===== src/rtl/periph_pkg.sv =====
// Shared types and default region map for the peripheral bus controller.
package periph_pkg;

   typedef enum logic [1:0] {
      IDLE   = 2'd0,
      ACCESS = 2'd1,
      RESP   = 2'd2
   } state_t;

   localparam int DEF_NUM_REGIONS = 3;

   // Region 0 (ROM) in the LSBs, then GPIO, then stack RAM.
   localparam logic [3*32-1:0] DEF_REGION_BASE  = {32'h7FFF_E000, 32'h1001_0000, 32'h0040_0000};
   localparam logic [3*32-1:0] DEF_REGION_MASK  = {32'hFFFF_E000, 32'hFFFF_FF00, 32'hFFFF_0000};
   localparam logic [3*2-1:0]  DEF_REGION_SHIFT = {2'd2, 2'd0, 2'd2};

   // Counter width able to hold TIMEOUT-1.
   function automatic int timeout_cnt_w(input int timeout);
      return (timeout < 2) ? 1 : $clog2(timeout);
   endfunction

endpackage


===== src/rtl/periph_region_match.sv =====
// Address decoder: base/mask compare, lowest-index priority, offset translation.
module periph_region_match
   import periph_pkg::*;
#(
   parameter int                           NUM_REGIONS  = DEF_NUM_REGIONS,
   parameter int                           AW           = 32,
   parameter logic [NUM_REGIONS*AW-1:0]    REGION_BASE  = DEF_REGION_BASE,
   parameter logic [NUM_REGIONS*AW-1:0]    REGION_MASK  = DEF_REGION_MASK,
   parameter logic [NUM_REGIONS*2-1:0]     REGION_SHIFT = DEF_REGION_SHIFT
) (
   input  logic [AW-1:0]          addr,
   output logic [NUM_REGIONS-1:0] match,
   output logic [AW-1:0]          xlat_addr
);

   logic [NUM_REGIONS-1:0] hit_raw;

   // Raw per-region compare; overlapping regions may all hit here.
   always_comb begin
      hit_raw = '0;
      for (int i = 0; i < NUM_REGIONS; i++) begin
         hit_raw[i] = ((addr & REGION_MASK[i*AW +: AW]) == REGION_BASE[i*AW +: AW]);
      end
   end

   // Walk from the top index down so the lowest hitting region is the last writer.
   always_comb begin
      match     = '0;
      xlat_addr = '0;
      for (int i = NUM_REGIONS - 1; i >= 0; i--) begin
         if (hit_raw[i]) begin
            match     = '0;
            match[i]  = 1'b1;
            xlat_addr = (addr & ~REGION_MASK[i*AW +: AW]) >> REGION_SHIFT[i*2 +: 2];
         end
      end
   end

endmodule


===== src/rtl/periph_bus_ctrl.sv =====
// Sequential peripheral bus controller: decode, select one slave, wait for ack
// or timeout, return a one-cycle registered response.
//
// state  | meaning
// IDLE   | ready for a CPU request; decode and latch it on cpu_req
// ACCESS | slave selected, signals held, counting toward timeout
// RESP   | cpu_rvalid for one cycle with latched rdata/err
module periph_bus_ctrl
   import periph_pkg::*;
#(
   parameter int                           NUM_REGIONS  = DEF_NUM_REGIONS,
   parameter int                           AW           = 32,
   parameter int                           DW           = 32,
   parameter logic [NUM_REGIONS*AW-1:0]    REGION_BASE  = DEF_REGION_BASE,
   parameter logic [NUM_REGIONS*AW-1:0]    REGION_MASK  = DEF_REGION_MASK,
   parameter logic [NUM_REGIONS*2-1:0]     REGION_SHIFT = DEF_REGION_SHIFT,
   parameter int                           TIMEOUT      = 16
) (
   input  logic                      clk,
   input  logic                      reset,
   input  logic                      cpu_req,
   input  logic                      cpu_we,
   input  logic [AW-1:0]             cpu_addr,
   input  logic [DW-1:0]             cpu_wdata,
   output logic                      cpu_ready,
   output logic                      cpu_rvalid,
   output logic [DW-1:0]             cpu_rdata,
   output logic                      cpu_err,
   output logic [NUM_REGIONS-1:0]    slv_sel,
   output logic                      slv_we,
   output logic [AW-1:0]             slv_addr,
   output logic [DW-1:0]             slv_wdata,
   input  logic [NUM_REGIONS-1:0]    slv_ack,
   input  logic [NUM_REGIONS*DW-1:0] slv_rdata
);

   localparam int               CNT_W    = timeout_cnt_w(TIMEOUT);
   localparam logic [CNT_W-1:0] CNT_LAST = CNT_W'(TIMEOUT - 1);

   state_t                 state_q, state_d;
   logic [NUM_REGIONS-1:0] sel_q, sel_d;
   logic                   we_q, we_d;
   logic [AW-1:0]          addr_q, addr_d;
   logic [DW-1:0]          wdata_q, wdata_d;
   logic [DW-1:0]          rdata_q, rdata_d;
   logic                   err_q, err_d;
   logic [CNT_W-1:0]       cnt_q, cnt_d;

   logic [NUM_REGIONS-1:0] match_vec;
   logic [AW-1:0]          xlat_addr;
   logic                   ack_hit;
   logic [DW-1:0]          ack_rdata;

   periph_region_match #(
      .NUM_REGIONS  (NUM_REGIONS),
      .AW           (AW),
      .REGION_BASE  (REGION_BASE),
      .REGION_MASK  (REGION_MASK),
      .REGION_SHIFT (REGION_SHIFT)
   ) u_match (
      .addr      (cpu_addr),
      .match     (match_vec),
      .xlat_addr (xlat_addr)
   );

   // Only the latched slave's ack counts; others are ignored.
   always_comb begin
      ack_hit = |(slv_ack & sel_q);
   end

   // Mux the latched slave's read data out of the packed bus (sel_q is one-hot).
   always_comb begin
      ack_rdata = '0;
      for (int i = 0; i < NUM_REGIONS; i++) begin
         if (sel_q[i]) begin
            ack_rdata = ack_rdata | slv_rdata[i*DW +: DW];
         end
      end
   end

   // Next-state and datapath-register update.
   always_comb begin
      state_d = state_q;
      sel_d   = sel_q;
      we_d    = we_q;
      addr_d  = addr_q;
      wdata_d = wdata_q;
      rdata_d = rdata_q;
      err_d   = err_q;
      cnt_d   = cnt_q;
      case (state_q)
         IDLE: begin
            cnt_d = '0;
            if (cpu_req) begin
               we_d    = cpu_we;
               wdata_d = cpu_wdata;
               sel_d   = match_vec;
               addr_d  = xlat_addr;
               if (|match_vec) begin
                  state_d = ACCESS;
               end else begin
                  err_d   = 1'b1;
                  rdata_d = '0;
                  state_d = RESP;
               end
            end
         end
         ACCESS: begin
            cnt_d = cnt_q + 1'b1;
            // Ack is checked first so an ack on the last allowed cycle still succeeds.
            if (ack_hit) begin
               rdata_d = we_q ? '0 : ack_rdata;
               err_d   = 1'b0;
               state_d = RESP;
            end else if (cnt_q == CNT_LAST) begin
               rdata_d = '0;
               err_d   = 1'b1;
               state_d = RESP;
            end
         end
         RESP: begin
            state_d = IDLE;
         end
         default: begin
            state_d = IDLE;
         end
      endcase
   end

   // State register.
   always_ff @(posedge clk or posedge reset) begin
      if (reset) begin
         state_q <= IDLE;
      end else begin
         state_q <= state_d;
      end
   end

   // Latched request, response and timeout counter.
   always_ff @(posedge clk or posedge reset) begin
      if (reset) begin
         sel_q   <= '0;
         we_q    <= 1'b0;
         addr_q  <= '0;
         wdata_q <= '0;
         rdata_q <= '0;
         err_q   <= 1'b0;
         cnt_q   <= '0;
      end else begin
         sel_q   <= sel_d;
         we_q    <= we_d;
         addr_q  <= addr_d;
         wdata_q <= wdata_d;
         rdata_q <= rdata_d;
         err_q   <= err_d;
         cnt_q   <= cnt_d;
      end
   end

   assign cpu_ready  = (state_q == IDLE);
   assign cpu_rvalid = (state_q == RESP);
   assign cpu_rdata  = rdata_q;
   assign cpu_err    = err_q;
   assign slv_sel    = (state_q == ACCESS) ? sel_q : '0;
   assign slv_we     = (state_q == ACCESS) & we_q;
   assign slv_addr   = addr_q;
   assign slv_wdata  = wdata_q;

endmodule


===== config.mk =====
export PLATFORM = asap7
export DESIGN_NAME = periph_bus_ctrl
export DESIGN_NICKNAME = d
export VERILOG_FILES = /design/src/rtl/periph_pkg.sv /design/src/rtl/periph_region_match.sv /design/src/rtl/periph_bus_ctrl.sv
export SDC_FILE = /design/constraint.sdc
export NUM_CORES = 1
export LEC_CHECK = 0
export BUFFER_PORTS_ARGS = -buffer_cell BUFx2_ASAP7_75t_R
export CORE_ASPECT_RATIO = 2
export CORE_MARGIN = 1.2
export CORE_UTILIZATION = 55
export CORNER = BC
export CTS_BUF_LIST = BUFx8_ASAP7_75t_R
export CTS_CLUSTER_DIAMETER = 10
export DETAILED_ROUTE_END_ITERATION = 12
export PLACE_DENSITY = 0.89
export RECOVER_POWER = 100
export SLEW_MARGIN = 30
export SYNTH_ARGS = -nofsm -noshare
export SYNTH_HDL_FRONTEND = slang
export SYNTH_HIERARCHICAL = 1
export SYNTH_MINIMUM_KEEP_SIZE = 0
export SYNTH_SLANG_ARGS = --single-unit

===== constraint.sdc =====
# times in ps, capacitances in fF
create_clock -name clk -period 381 [get_ports clk]
set_input_delay 57.15 -clock clk [delete_from_list [all_inputs] [get_ports clk]]
set_output_delay 57.15 -clock clk [all_outputs]
set_load 2 [all_outputs]

===== asap7_excerpts/config.mk =====
# Some lines of asap7/config.mk
# A value set with ?= is a default, which the design's own settings replace.
export DONT_USE_CELLS          = *x1p*_ASAP7* *xp*_ASAP7*
export DONT_USE_CELLS          += SDF* ICG*
export PLACE_DENSITY ?= 0.60
export MIN_ROUTING_LAYER       ?= M2
export MIN_CLK_ROUTING_LAYER   ?= M4
export MAX_ROUTING_LAYER       ?= M7

===== asap7_excerpts/tech.lef =====
# Some lines of asap7/lef/asap7_tech_1x_201209.lef
LAYER M2
  TYPE ROUTING ;
  DIRECTION HORIZONTAL ;
  WIDTH 0.018 ;
  PITCH 0.045 0.036 ;
END M2
LAYER M3
  TYPE ROUTING ;
  DIRECTION VERTICAL ;
  PITCH 0.036 ;
  WIDTH 0.018 ;
END M3
LAYER M4
  TYPE ROUTING ;
  DIRECTION HORIZONTAL ;
  PITCH 0.048 ;
  WIDTH 0.024 ;
END M4
LAYER M5
  TYPE ROUTING ;
  DIRECTION VERTICAL ;
  PITCH 0.048 ;
  WIDTH 0.024 ;
END M5
LAYER M6
  TYPE ROUTING ;
  DIRECTION HORIZONTAL ;
  PITCH 0.064 ;
  WIDTH 0.032 ;
END M6
LAYER M7
  TYPE ROUTING ;
  DIRECTION VERTICAL ;
  PITCH 0.064 ;
  WIDTH 0.032 ;
  TYPE ROUTING ;
  DIRECTION VERTICAL ;
END M7
# Some lines of asap7/lef/asap7sc7p5t_28_R_1x_220121a.lef
SITE asap7sc7p5t
  CLASS CORE ;
  SIZE 0.054 BY 0.270 ;
END asap7sc7p5t

===== asap7_excerpts/setRC.tcl =====
# Some lines of asap7/setRC.tcl
# Resistance in kohm and capacitance in fF, per um of wire. Final timing uses extracted values instead.
set_layer_rc -layer M2 -resistance 4.62311E-02 -capacitance 1.84542E-01
set_layer_rc -layer M3 -resistance 3.63251E-02 -capacitance 1.53955E-01
set_layer_rc -layer M4 -resistance 2.03083E-02 -capacitance 1.89434E-01
set_layer_rc -layer M5 -resistance 1.93005E-02 -capacitance 1.71593E-01
set_layer_rc -layer M6 -resistance 1.18619E-02 -capacitance 1.76146E-01
set_layer_rc -layer M7 -resistance 1.25311E-02 -capacitance 1.47030E-01
set_wire_rc -signal -resistance 3.23151E-02 -capacitance 1.73323E-01
set_wire_rc -clock -resistance 5.13971E-02 -capacitance 1.44549E-01

===== asap7_excerpts/cells.lib =====
/* An excerpt, not the whole library; the values are those that the flow read. Cells: for some kinds
   of gate, the type with the most instances after synthesis (run 1). Some cells of the worst setup
   path after synthesis (run 1) are included. Some of that path's arcs have their delay table, with
   only the index points near the path's slews and loads. Where several tables fit an arc's edges,
   the slowest sets its delay; tables that set no delay on this path are left out. The other tables
   are samples, cut to their first index points. All files have the units and conditions of the
   first. Other cells, attributes and tables are omitted. */
/* asap7/lib/NLDM/asap7sc7p5t_AO_RVT_FF_nldm_211120.lib.gz */
library (asap7sc7p5t_AO_RVT_FF_nldm_211120) {
  delay_model : table_lookup;
  capacitive_load_unit (1,ff);
  leakage_power_unit : "1pW";
  time_unit : "1ps";
  voltage_unit : "1V";
  nom_temperature : 0;
  nom_voltage : 0.77;
  operating_conditions (PVT_0P77V_0C) {
    process : 1;
    temperature : 0;
    voltage : 0.77;
  }
  cell (AO21x1_ASAP7_75t_R) {
    area : 0.08748;
    leakage_power () {
      value : 82.0151;
    }
    pin (Y) {
      direction : output;
      function : "(A1 * A2) + (B)";
    }
    pin (A1) {
      direction : input;
      capacitance : 0.620008;
    }
    pin (A2) {
      direction : input;
      capacitance : 0.634173;
    }
    pin (B) {
      direction : input;
      capacitance : 0.634463;
    }
  }
}
/* asap7/lib/NLDM/asap7sc7p5t_INVBUF_RVT_FF_nldm_220122.lib.gz */
library (asap7sc7p5t_INVBUF_RVT_FF_nldm_211120) {
  cell (INVx1_ASAP7_75t_R) {
    area : 0.04374;
    leakage_power () {
      value : 32.6162;
    }
    pin (Y) {
      direction : output;
      function : "!A";
    }
    pin (A) {
      direction : input;
      capacitance : 0.683716;
    }
  }
}
/* asap7/lib/NLDM/asap7sc7p5t_OA_RVT_FF_nldm_211120.lib.gz */
library (asap7sc7p5t_OA_RVT_FF_nldm_211120) {
  lu_table_template (delay_template_7x7_x1) {
    variable_1 : input_net_transition;
    variable_2 : total_output_net_capacitance;
  }
  power_lut_template (power_template_7x7_x1) {
    variable_1 : input_transition_time;
    variable_2 : total_output_net_capacitance;
  }
  cell (OA21x2_ASAP7_75t_R) {
    area : 0.10206;
    leakage_power () {
      value : 118.393;
    }
    pin (Y) {
      direction : output;
      function : "(A1 * B) + (A2 * B)";
      internal_power () {
        related_pin : "B";
        when : "(!A1 * A2)";
        rise_power (power_template_7x7_x1) {
          index_1 ("5, 10, 20");
          index_2 ("1.44, 2.88, 5.76");
          values ( \
            "0.2211, 0.231332, 0.242734", \
            "0.215092, 0.224645, 0.236653", \
            "0.210249, 0.217085, 0.221296" \
          );
        }
      }
    }
    pin (A1) {
      direction : input;
      capacitance : 0.618357;
    }
    pin (A2) {
      direction : input;
      capacitance : 0.64849;
    }
    pin (B) {
      direction : input;
      capacitance : 0.636321;
    }
  }
  cell (OAI22x1_ASAP7_75t_R) {
    area : 0.1458;
    pin (Y) {
      direction : output;
      function : "(!A1 * !A2) + (!B1 * !B2)";
      timing () {
        related_pin : "A2";
        timing_sense : negative_unate;
        timing_type : combinational;
        when : "(!A1 * B1 * !B2)";
        cell_rise (delay_template_7x7_x1) {
          index_1 ("10, 20");
          index_2 ("0.72, 1.44");
          values ( \
            "8.87031, 10.8412", \
            "11.1002, 13.6362" \
          );
        }
      }
    }
    pin (A1) {
      direction : input;
      capacitance : 1.19764;
    }
    pin (A2) {
      direction : input;
      capacitance : 1.33519;
    }
    pin (B1) {
      direction : input;
      capacitance : 1.10439;
    }
    pin (B2) {
      direction : input;
      capacitance : 1.24926;
    }
  }
}
/* asap7/lib/NLDM/asap7sc7p5t_SIMPLE_RVT_FF_nldm_211120.lib.gz */
library (asap7sc7p5t_SIMPLE_RVT_FF_nldm_250407) {
  lu_table_template (delay_template_7x7) {
    variable_1 : input_net_transition;
    variable_2 : total_output_net_capacitance;
  }
  cell (AND5x2_ASAP7_75t_R) {
    area : 0.2916;
    pin (Y) {
      direction : output;
      function : "(A * B * C * D * E)";
      timing () {
        related_pin : "B";
        timing_sense : positive_unate;
        timing_type : combinational;
        cell_rise (delay_template_7x7) {
          index_1 ("5, 10, 20");
          index_2 ("5.76, 11.52, 23.04");
          values ( \
            "32.2333, 41.32, 57.4877", \
            "33.3276, 42.3932, 58.593", \
            "35.407, 44.4743, 60.6563" \
          );
        }
      }
    }
    pin (A) {
      direction : input;
      capacitance : 1.08663;
    }
    pin (B) {
      direction : input;
      capacitance : 1.0386;
    }
    pin (C) {
      direction : input;
      capacitance : 1.07039;
    }
    pin (D) {
      direction : input;
      capacitance : 1.03709;
    }
    pin (E) {
      direction : input;
      capacitance : 1.02537;
    }
  }
  cell (NOR3x1_ASAP7_75t_R) {
    area : 0.16038;
    pin (Y) {
      direction : output;
      function : "(!A * !B * !C)";
      timing () {
        related_pin : "C";
        timing_sense : negative_unate;
        timing_type : combinational;
        cell_rise (delay_template_7x7) {
          index_1 ("5, 10, 20");
          index_2 ("0.72, 1.44, 2.88");
          values ( \
            "8.70998, 10.6374, 14.4252", \
            "9.84911, 11.7959, 15.6002", \
            "11.361, 13.5106, 17.5203" \
          );
        }
      }
    }
    pin (A) {
      direction : input;
      capacitance : 1.43523;
    }
    pin (B) {
      direction : input;
      capacitance : 1.39649;
    }
    pin (C) {
      direction : input;
      capacitance : 1.3572;
    }
  }
  cell (OR5x1_ASAP7_75t_R) {
    area : 0.11664;
    pin (Y) {
      direction : output;
      function : "(A) + (B) + (C) + (D) + (E)";
      timing () {
        related_pin : "E";
        timing_sense : positive_unate;
        timing_type : combinational;
        cell_fall (delay_template_7x7) {
          index_1 ("5, 10, 20");
          index_2 ("0.72, 1.44");
          values ( \
            "31.5083, 34.6834", \
            "32.3439, 35.5111", \
            "33.7983, 36.968" \
          );
        }
      }
    }
    pin (A) {
      direction : input;
      capacitance : 0.56734;
    }
    pin (B) {
      direction : input;
      capacitance : 0.522478;
    }
    pin (C) {
      direction : input;
      capacitance : 0.520474;
    }
    pin (D) {
      direction : input;
      capacitance : 0.52088;
    }
    pin (E) {
      direction : input;
      capacitance : 0.561649;
    }
  }
}
/* asap7/lib/NLDM/asap7sc7p5t_SEQ_RVT_FF_nldm_220123.lib */
library (asap7sc7p5t_SEQ_RVT_FF_nldm_220123) {
  power_lut_template (passive_power_template_7x1) {
    variable_1 : input_transition_time;
  }
  cell (DFFASRHQNx1_ASAP7_75t_R) {
    area : 0.37908;
    leakage_power () {
      value : 190.671;
    }
    pin (QN) {
      direction : output;
      function : "IQN";
    }
    pin (CLK) {
      direction : input;
      capacitance : 0.503152;
      internal_power () {
        when : "(!D * !RESETN * !SETN * !QN)";
        rise_power (passive_power_template_7x1) {
          index_1 ("5, 10");
          values ( \
            "0.3345, 0.32966" \
          );
        }
      }
    }
    pin (D) {
      direction : input;
      capacitance : 0.623429;
    }
    pin (RESETN) {
      direction : input;
      capacitance : 0.802909;
    }
    pin (SETN) {
      direction : input;
      capacitance : 1.16446;
    }
    ff (IQN,IQNN) {
      clear : "!SETN";
      clocked_on : "CLK";
      next_state : "!D";
      preset : "!RESETN";
    }
  }
}

The excerpt's cells in the synthesized netlist (run 1)

Cells by type:

| cell                          | count | area (µm²) |
|---|---|---|
| INVx1                         | 112   | 4.899 |
| DFFASRHQNx1                   | 107   | 40.562 |
| AO21x1                        | 73    | 6.386 |
| OA21x2                        | 70    | 7.144 |
| OAI22x1                       | 33    | 4.811 |
| AND5x2                        | 1     | 0.292 |
| NOR3x1                        | 1     | 0.160 |
| OR5x1                         | 1     | 0.117 |
| types not in the excerpt (26) | 180   | 18.896 |
| total                         | 578   | 83.266 |

Worst setup path after synthesis (run 1), arc by arc

Ideal clock, no wire load.

Kind: input -> register
Arrival at the input port: 57.2 ps

Arc by arc:

| cell    | pins    | transitions  | input slew (ps) | fanout | load capacitance (fF) | cell delay (ps) |
|---|---|---|---|---|---|---|
| OR5x1   | E to Y  | fall to fall | 0.0             | 1      | 1.36                  | 33.5 |
| NOR3x1  | C to Y  | fall to rise | 14.9            | 3      | 2.13                  | 14.5 |
| AND5x2  | B to Y  | rise to rise | 19.2            | 10     | 6.16                  | 35.9 |
| OR3x1   | C to Y  | rise to rise | 25.9            | 2      | 1.76                  | 18.7 |
| OAI21x1 | A2 to Y | rise to fall | 13.2            | 2      | 1.06                  | 8.2 |
| OA211x2 | B to Y  | fall to fall | 14.9            | 1      | 1.33                  | 28.5 |
| BUFx6f  | A to Y  | fall to fall | 11.1            | 6      | 11.79                 | 18.2 |
| BUFx12f | A to Y  | fall to fall | 13.4            | 10     | 13.34                 | 17.1 |
| OAI22x1 | A2 to Y | fall to rise | 10.4            | 1      | 0.62                  | 8.7 |

Arrival time: 240.4 ps
Required time: 365.5 ps
Slack: 125.1 ps

==> results.py, run 1 <==
metrics = {
    "worst_setup_path": {
        "rr_endpoint": "slv_addr[13]",
        "end_kind": "flip-flop",
        "cp_data_required_time_ps": 410,
        "r2r_cells": 4,
        "crit_end": "slv_addr[13]",
        "crit_fanout": 31,
        "cp-start-kind": "flip-flop",
        "cpPeakStageDelay_ps": 80,
        "ff2ff_setup_slack_ps": 71,
        "startpoint": "state_q[1]",
        "crit_buf_inv": 1,
        "reg2reg_from": "state_q[1]",
        "critical_path.top_delay_family": "simple AND/OR/NAND/NOR gates",
        "arrival_ps": 339,
        "crit_slowest_cell": "NAND2x1",
        "crit_cells": 4,
        "crit_type": "flip-flop to flip-flop",
        "crit_path_cell_trace": "AND2x2 > NAND2x1 > BUFx2 > OA21x2",
    },
    "die": {
        "die_area_um2": 219.8,
        "core-area_um2": 147.0,
        "rows": 63,
        "start_util": 0.5666,
        "die_y_um": 19.80,
        "ios": 270,
        "die_x_um": 11.10,
    },
    "status": {
        "status": "complete, but fails checks",
        "violations": "capacitance limit",
    },
    "placed_design": {
        "place_hpwl_mm": 1.720,
        "portBuffers": 269,
        "place_congestion": 0.5785,
        "dpl_cell_area_um2": 108.1,
    },
    "timing": {
        "max_freq_ghz": 3.230,
        "tns_ps": 0,
        "skew_ps": 3.288,
        "period_minus_slack_ps": 309.6,
        "hold_slack_ps": 27.34,
        "tightest_slew_ps": 313.8,
        "finalSetupViolations": 0,
        "rsz0062_at_grt": "false",
        "hold_viol": 0,
        "slew_headroom": 0.01924,
        "period_share": 0.8126,
        "drv_slew": 0,
    },
    "synthesis": {
        "syn_area_um2": 83.27,
        "synth-seq-area-share": 0.4871,
        "ys_seq_elements": 107,
        "avgSynthCellArea_um2": 0.1441,
        "syn_inst": 578,
        "yosys_warnings": 33,
        "synth_top_area_share": 0.4871,
        "synth_area_leaders": "DFFASRHQNx1 (49%), OA21x2 (8.6%), AO21x1 (7.7%)",
        "yosysUniqueCellTypes": 34,
        "yosys.area.top_type": "DFFASRHQNx1",
    },
    "cells_and_area": {
        "multi_input_area_um2": 32.34,
        "fillers": 758,
        "drive_gt1_frac": 0.4167,
        "final_cell_area_um2": 109.6,
        "regArea_um2": 40.56,
        "antennaDiodeCount": 0,
        "mostFrequentLayoutCells": "BUFx2 (276), INVx1 (112), DFFASRHQNx1 (107), TIEHIx1 (107), AO21x1 (73)",
        "area_growth_pct": 31.62,
        "layout_commonest_cell": "BUFx2",
        "nNetsFinal": 1099,
    },
    "cts": {
        "cts_root_buf": "BUFx8",
        "clockBufferDepth": 2,
        "cts_tree": "done",
        "clk_pin_slew_ps": 15,
        "clk_latency_ps": 43,
        "cts.sinks": 107,
        "cts_resized": 0,
        "cts.htree.levels": 3,
        "cts_buffers": 9,
        "postCtsSetupBuffers": 0,
        "cts_hold_buf": 0,
    },
    "global_routing": {
        "grt_max_degree": 51,
        "grt_pass1_vias": 6383,
        "grt_pass1_wl_mm": 3.293,
        "overflow": 0,
        "grt_usage": 0.1168,
    },
    "job": {
        "maxCapViolations": 1,
    },
    "routing": {
        "wl_per_cell_um": 2.010,
        "ant_nets": 0,
        "vias": 6793,
        "drcViolationCount": 0,
        "dr.pass1.iters": 4,
        "drt-vias-per-instance": 6.396,
        "drt-total-wl_mm": 2.135,
        "drt_iter0_drc": 181,
    },
    "worst_hold_path": {
        "worstHoldPathType": "input pin to flip-flop",
    },
    "power_and_ir_drop": {
        "power_density_mw_per_mm2": 8631,
        "p_leak_uw": 0.04672,
        "ir_worst_vdd_uv": 5153,
    },
}
[worst min path at each step]
stage / slack, ps / to / cells after the start / from
floorplan: 37 / cpu_rdata[0] / 1 / cpu_rdata[0]
global placement: 38 / cpu_rdata[29] / 1 / cpu_rdata[29]
detailed placement: 39 / cpu_rdata[18] / 1 / cpu_rdata[18]
CTS: 26 / slv_wdata[31] / 2 / cpu_wdata[31]
global route: 25 / slv_wdata[12] / 2 / cpu_wdata[12]
finish: 27 / slv_wdata[31] / 2 / cpu_wdata[31]
[area by class of cell]
type / count / area share
multi-input combinational: 295 / 0.2951
timing repair buffer: 279 / 0.1860
tap: 126 / 0.03352
clock inverter: 5 / 0.003193
clock buffer: 10 / 0.01596
inverter: 115 / 0.04630
tie: 125 / 0.04989
sequential: 107 / 0.3701
[kinds of logic (layout without fill, tap and decap cells)]
| logic type | Yosys count | in the layout | synth area share |
|---|---|---|---|
| DFF | 107 | 107 | 0.4871 |
| AOI/OAI and AO/OA | 255 | 255 | 0.3409 |
| other | 2 | 125 | 0.001051 |
| buffers and inverters | 174 | 409 | 0.1213 |
| and+or+nand+nor | 40 | 40 | 0.04955 |
[metal layers]
metal | up-vias | GRT usage | wire length, um | part of all wire
M7 | - | 0 | 0 | 0
M6 | 0 | 0 | 0 | 0
M5 | 0 | 0.05463 | 168 | 0.079
M4 | 139 | 0.04644 | 262 | 0.12
M3 | 510 | 0.2376 | 1035 | 0.48
M2 | 3620 | 0.2360 | 669 | 0.31
M1 | 2524 | - | - | -
[per-stage QoR]
stage	instances	utilization	power, uW	setup WS [ps]
after detailed placement	1047	0.7354	690.3	71.80
after floorplan	701	-	602.1	125.1
after global routing	1062	0.7457	976.1	57.97
after CTS	1062	0.7497	950.5	107.0
after global placement	1047	0.7354	687.5	75.79
final	1062	0.7457	945.9	71.40
[report_power, final]
part	total [uW]	switching, uW	internal (uW)
Combinational	308	164	144
Clock	264	140	125
Sequential	374	12.9	361
[cell usage after synthesis]
cell type    instances
AND2x2               9
AND3x1               8
AND4x1               4
AND4x2               1
AND5x1               2
AND5x2               1
AO21x1              73
AO222x2              1
AO22x1              33
AO22x2               8
AO33x2               1
AOI21x1             32
AOI22x1              1
BUFx12f              3
BUFx2               53
BUFx3                1
BUFx6f               2
DFFASRHQNx1        107
INVx1              112
INVx2                3
NAND2x1              2
NAND3x1              1
NOR2x1               3
NOR3x1               1
OA211x2              1
OA21x2              70
OAI21x1              2
OAI22x1             33
OR3x1                2
OR4x1                3
OR4x2                2
OR5x1                1
TIEHIx1              1
TIELOx1              1
[sequential cells by signal, summed over array words and instances (netlist names)]
register   cells
state_q        2
slv_wdata     32
sel_q          3
cpu_rdata     32
cnt_q          4
cpu_err        1
slv_addr      32
we_q           1
Note: power is estimated with default switching activity, not from simulation.
==> inputs of run 2 (changes only) <==
--- a/config.mk
+++ b/config.mk
@@ -8,12 +8,12 @@
 export BUFFER_PORTS_ARGS = -buffer_cell BUFx2_ASAP7_75t_R
 export CORE_ASPECT_RATIO = 2
 export CORE_MARGIN = 1.2
-export CORE_UTILIZATION = 55
+export CORE_UTILIZATION = 46
 export CORNER = BC
 export CTS_BUF_LIST = BUFx8_ASAP7_75t_R
 export CTS_CLUSTER_DIAMETER = 10
 export DETAILED_ROUTE_END_ITERATION = 12
-export PLACE_DENSITY = 0.89
+export PLACE_DENSITY = 0.8
 export RECOVER_POWER = 100
 export SLEW_MARGIN = 30
 export SYNTH_ARGS = -nofsm -noshare
==> constraint.sdc (replaced) <==
# times in ps, capacitances in fF
create_clock -name clk -period 282 [get_ports clk]
set_input_delay 42.3 -clock clk [delete_from_list [all_inputs] [get_ports clk]]
set_output_delay 42.3 -clock clk [all_outputs]
set_load 2 [all_outputs]
==> run 2 against run 1 <==
Effect of this change: the run now ends clean; final cell count rose by 1.6%; combinational power rose by 35%; critical path type is now flip-flop to output pin; clock power rose by 36%; core utilization fell by 12 points; critical endpoint is now slv_sel[1]; non-clock buffer count rose by 4; largest power group unchanged; sequential share of layout area fell by 0.35 points.
==> results.py, run 2 (synthesis gave the netlist of run 1 again) <==
metrics = {
    "placed_design": {
        "place_congestion": 0.5911,
        "portBuffers": 269,
        "dpl_cell_area_um2": 108.8,
        "place_hpwl_mm": 1.649,
        "dpl.cell_count": 1063,
    },
    "worst_setup_path": {
        "arrival_ps": 209,
        "crit_fanout": 25,
        "cp-start-kind": "flip-flop",
        "crit_type": "flip-flop to output pin",
        "reg2reg_from": "state_q[1]",
        "cp_data_required_time_ps": 240,
        "ff2ff_setup_slack_ps": 39,
        "rr_endpoint": "slv_wdata[15]",
        "end_kind": "output pin",
        "startpoint": "sel_q[1]",
        "crit_end": "slv_sel[1]",
        "r2r_cells": 5,
    },
    "die": {
        "start_util": 0.4730,
        "ios": 270,
        "die_x_um": 11.91,
        "die_area_um2": 255.2,
        "rows": 69,
        "core-area_um2": 176.1,
        "die_y_um": 21.43,
    },
    "cells_and_area": {
        "mostFrequentLayoutCells": "BUFx2 (274), INVx1 (113), DFFASRHQNx1 (107), TIEHIx1 (107), AO21x1 (73)",
        "nNetsFinal": 1103,
        "antennaDiodeCount": 0,
        "area_growth_pct": 32.88,
        "fillers": 924,
        "drive_gt1_frac": 0.4198,
        "regArea_um2": 40.56,
        "final_cell_area_um2": 110.6,
        "multi_input_area_um2": 32.51,
        "fin_cells": 1079,
        "layout_commonest_cell": "BUFx2",
    },
    "power_and_ir_drop": {
        "seqPwrFrac": 0.394,
        "internal_power_uw": 852.2,
        "power_density_mw_per_mm2": 11540,
        "p_clk_frac": 0.280,
        "power.share.switching": 0.3325,
        "p_leak_uw": 0.04726,
        "comb_power_share": 0.326,
        "ir_worst_vdd_uv": 3716,
        "power_switching_uw": 424.6,
    },
    "cts": {
        "postCtsSetupBuffers": 0,
        "cts.htree.levels": 3,
        "cts_tree": "done",
        "cts_root_buf": "BUFx8",
        "clk_pin_slew_ps": 16,
        "cts_resized": 0,
        "cts.sinks": 107,
        "cts_buffers": 9,
        "cts_hold_buf": 0,
        "clockBufferDepth": 2,
        "clk_latency_ps": 43,
    },
    "timing": {
        "slew_headroom": 0.3160,
        "max_freq_ghz": 3.975,
        "tns_ps": 0,
        "finalSetupViolations": 0,
        "period_share": 0.8921,
        "skew_ps": 3.210,
        "rsz0062_at_grt": "false",
        "hold_slack_ps": 11.28,
        "drv_slew": 0,
        "hold_viol": 0,
        "period_minus_slack_ps": 251.6,
        "tightest_slew_ps": 218.9,
    },
    "routing": {
        "vias": 6641,
        "ant_nets": 0,
        "wl_m2_um": 648,
        "drt-vias-per-instance": 6.155,
        "drt_iter0_drc": 206,
        "drcViolationCount": 0,
        "wl_m4_um": 236,
        "drt-total-wl_mm": 2.088,
        "m3_length_mm": 1.006,
        "dr.pass1.iters": 4,
        "wl_per_cell_um": 1.935,
    },
    "worst_hold_path": {
        "hp-start": "cpu_wdata[28]",
        "worstHoldPathType": "input pin to flip-flop",
    },
    "status": {
        "status": "finished, final reports clean",
    },
    "global_routing": {
        "overflow": 0,
        "grt_usage": 0.09798,
        "grt_pass1_vias": 6298,
        "grt_max_degree": 70,
        "grt_pass1_wl_mm": 3.214,
    },
    "job": {
        "maxCapViolations": 0,
    },
}
run 2: changes by cell type in the layout (fill, tap and decap cells not counted):
cell,change
BUFx2,-2
AND5x2,+1
BUFx3,+4
BUFx6f,+2
AND5x1,-1
INVx3,+1
INVx1,+1
INVx4,-1
run 2: worst min-delay path by stage:
| stage | end | slack [ps] | depth (start not counted) |
|---|---|---|---|
| 5_1_grt | slv_wdata[1] | 10 | 2 |
| 6_report | slv_wdata[28] | 11 | 2 |
| 4_1_cts | slv_wdata[28] | 11 | 2 |
| 3_3_place_gp | cpu_rdata[30] | 38 | 1 |
| 3_5_place_dp | cpu_rdata[19] | 39 | 1 |
| 2_1_floorplan | cpu_rdata[0] | 37 | 1 |
run 2: worst max-delay path, stage by stage (launching register included):
cell and delay, ps:
DFFASRHQNx1 43, INVx2 24, BUFx3 42, AND3x1 27, BUFx2 16
run 2: per-layer routing:
| layer | up-vias | GRT usage | share of wire |
|---|---|---|---|
| M1 | 2533 | - | - |
| M2 | 3469 | 0.1943 | 0.31 |
| M3 | 481 | 0.1949 | 0.48 |
| M4 | 158 | 0.03666 | 0.11 |
| M5 | 0 | 0.05647 | 0.094 |
| M6 | 0 | 0 | 0 |
| M7 | - | 0 | 0 |
run 2: final cells by class:
class	instances	share of cell area
inverter	115	0.04586
tap	138	0.03637
multi-input combinational	295	0.2938
clock buffer	10	0.01581
tie	125	0.04941
clock inverter	6	0.003426
sequential	107	0.3666
timing repair buffer	283	0.1887
run 2: power groups by stage:
stage	clock, uW	combinational [uW]	sequential, uW
global placement	0	418	513
finish	358	416	502
CTS	364	422	503
floorplan	0	299	515
detailed placement	0	420	513
global route	381	438	504
run 2: through the flow:
step / worst slack [ps] / util / total power [uW]
floorplan: 40.94 / - / 813.4
global placement: 24.55 / 0.6182 / 930.9
detailed placement: 20.61 / 0.6182 / 933.1
CTS: 29.11 / 0.6303 / 1288
global route: 23.46 / 0.6285 / 1323
finish: 30.44 / 0.6285 / 1277
==> inputs of run 3 (changes only) <==
--- a/config.mk
+++ b/config.mk
@@ -8,7 +8,7 @@
 export BUFFER_PORTS_ARGS = -buffer_cell BUFx2_ASAP7_75t_R
 export CORE_ASPECT_RATIO = 2
 export CORE_MARGIN = 1.2
-export CORE_UTILIZATION = 46
+export CORE_UTILIZATION = 44
 export CORNER = BC
 export CTS_BUF_LIST = BUFx8_ASAP7_75t_R
 export CTS_CLUSTER_DIAMETER = 10
@@ -18,6 +18,4 @@
 export SLEW_MARGIN = 30
 export SYNTH_ARGS = -nofsm -noshare
 export SYNTH_HDL_FRONTEND = slang
-export SYNTH_HIERARCHICAL = 1
-export SYNTH_MINIMUM_KEEP_SIZE = 0
 export SYNTH_SLANG_ARGS = --single-unit
==> run 3 against run 2 <==
Effect of this change: setup slack better by 2.3 ps; core utilization shrank 0.16 points; clock skew fell by 0.41 ps; global-route usage rose by 0.46 points; die area shrank 14%; via count decreased by 12%; critical path type is now flip-flop to flip-flop.
==> results.py, run 3 <==
metrics = {
    "status": {
        "status": "finished, final reports clean",
    },
    "worst_setup_path": {
        "end_kind": "flip-flop",
        "crit_fanout": 32,
        "cp_data_required_time_ps": 318,
        "crit_type": "flip-flop to flip-flop",
        "arrival_ps": 285,
        "cp-start-kind": "flip-flop",
        "startpoint": "state_q[0]",
        "reg2reg_from": "state_q[0]",
    },
    "placed_design": {
        "place_congestion": 0.6131,
        "place_hpwl_mm": 1.551,
        "portBuffers": 251,
    },
    "cts": {
        "clockBufferDepth": 2,
        "cts_tree": "done",
        "cts_buffers": 9,
        "postCtsSetupBuffers": 0,
        "cts_hold_buf": 0,
        "cts.htree.levels": 3,
        "clk_pin_slew_ps": 14,
        "cts.sinks": 89,
        "cts_resized": 0,
        "cts_root_buf": "BUFx8",
        "clk_latency_ps": 42,
    },
    "timing": {
        "period_share": 0.8840,
        "tns_ps": 0,
        "tightest_slew_ps": 150.7,
        "slew_headroom": 0.5291,
        "skew_ps": 2.805,
        "finalSetupViolations": 0,
        "max_freq_ghz": 4.011,
        "drv_slew": 0,
        "period_minus_slack_ps": 249.3,
        "rsz0062_at_grt": "false",
        "hold_viol": 0,
    },
    "power_and_ir_drop": {
        "comb_power_share": 0.244,
        "p_leak_uw": 0.04588,
        "ir_worst_vdd_uv": 4643,
        "p_total_uw": 924.2,
        "seqPwrFrac": 0.410,
        "power_switching_uw": 289.5,
        "power.share.switching": 0.3132,
        "p_clk_frac": 0.346,
        "internal_power_uw": 634.7,
        "power_density_mw_per_mm2": 10030,
    },
    "synthesis": {
        "synth_area_leaders": "DFFASRHQNx1 (51%), AO222x2 (8.7%), OA21x2 (6.7%)",
        "ys.flop_type": "DFFASRHQNx1",
        "yosysUniqueCellTypes": 31,
        "synth-xor-area-share": 0,
        "syn_area_um2": 66.72,
        "yosys_warnings": 1,
        "synth-seq-area-share": 0.5057,
        "yosys.area.top_type": "DFFASRHQNx1",
        "synth_adder_area_share": 0,
        "syn_inst": 445,
        "synth_comb_area_leader": "compound AO/OA/AOI/OAI gates",
        "ys_seq_elements": 89,
        "avgSynthCellArea_um2": 0.1499,
        "synth_compound_area_frac": 0.2657,
        "synth-simple-area-share": 0.1082,
        "synth_top_area_share": 0.5057,
        "async_flop_share": 1.000,
        "synth_common_cells": "DFFASRHQNx1 (89), INVx1 (89), BUFx2 (45)",
    },
    "routing": {
        "drt_iter0_drc": 173,
        "wl_per_cell_um": 2.082,
        "drt-total-wl_mm": 1.880,
        "drt-vias-per-instance": 6.463,
        "ant_nets": 0,
        "dr.pass1.iters": 4,
        "drcViolationCount": 0,
        "vias": 5836,
    },
    "cells_and_area": {
        "area_growth_pct": 38.09,
        "finish.utilization": 0.6269,
        "nNetsFinal": 939,
        "fillers": 791,
        "mostFrequentLayoutCells": "BUFx2 (255), INVx1 (92), DFFASRHQNx1 (89), TIEHIx1 (89), OA21x2 (44)",
        "layout_commonest_cell": "BUFx2",
        "antennaDiodeCount": 0,
        "drive_gt1_frac": 0.5431,
    },
    "global_routing": {
        "grt_pass1_vias": 5697,
        "grt_pass1_wl_mm": 2.878,
        "overflow": 0,
        "grt_usage": 0.1026,
        "grt_max_degree": 51,
    },
    "job": {
        "maxCapViolations": 0,
    },
    "die": {
        "ios": 270,
        "core-area_um2": 147.0,
        "die_x_um": 11.11,
        "die_area_um2": 220.1,
        "die_y_um": 19.81,
        "start_util": 0.4540,
        "rows": 63,
    },
    "worst_hold_path": {
        "worstHoldPathType": "input pin to flip-flop",
        "hp-start": "cpu_addr[13]",
    },
}
## run 3: logic make-up (layout without fill, tap and decap cells)
| logic type | Yosys count | after routing |
|---|---|---|
| buffers and inverters | 140 | 367 |
| AOI/OAI and AO/OA | 136 | 136 |
| DFF | 89 | 89 |
| and+or+nand+nor | 78 | 78 |
| other | 2 | 107 |
## run 3: path summary, 6_finish.rpt
path / end / slack [ps] / depth (start not counted)
max: cpu_rdata[19] / 33 / 5
min in group asynchronous: cpu_rdata[21] / 29 / 2
min reg2reg: cnt_q[3] / 44 / 1
min: slv_addr[11] / 13 / 2
max in group asynchronous: slv_wdata[28] / 136 / 3
max reg2reg: cpu_rdata[19] / 33 / 5
## run 3: routing by layer
layer,global-route usage,wire (um)
M2,0.1937,571
M3,0.2151,928
M4,0.04186,226
M5,0.05130,154
M6,0,0
M7,0,0
## run 3: power groups by stage
stage / registers [uW] / logic [uW] / clock network, uW
finish: 379 / 226 / 320
global route: 380 / 237 / 339
CTS: 379 / 227 / 326
detailed placement: 387 / 225 / 0
global placement: 386 / 223 / 0
floorplan: 385 / 135 / 0
## run 3: layout make-up
type                    count  area [um^2]  share of cell area
clock buffers               9        1.575             0.01709
clock inverters             7       0.4666            0.005064
inverters                  90        3.937             0.04273
multi-input cells         214        24.95              0.2708
flip-flops and latches     89        33.74              0.3662
well taps                 126        3.674             0.03988
tie cells                 107        4.680             0.05080
repair buffers            261        19.11              0.2075
## run 3: metrics by stage
step	hold slack, ps	instance area, um^2	worst slack, ps	instances
after floorplan	40.57	71.31	77.56	550
after global placement	42.76	90.25	46.24	887
after detailed placement	43.68	90.25	41.41	887
after CTS	11.80	92.29	55.19	903
after global routing	12.80	92.13	26.16	903
final	13.24	92.13	32.72	903
## run 3: critical path, stage by stage, from the launching register on
cell and delay, ps:
DFFASRHQNx1 64, INVx1 40, OA21x2 27, OAI21x1 17, OR3x2 51, AO32x2 36
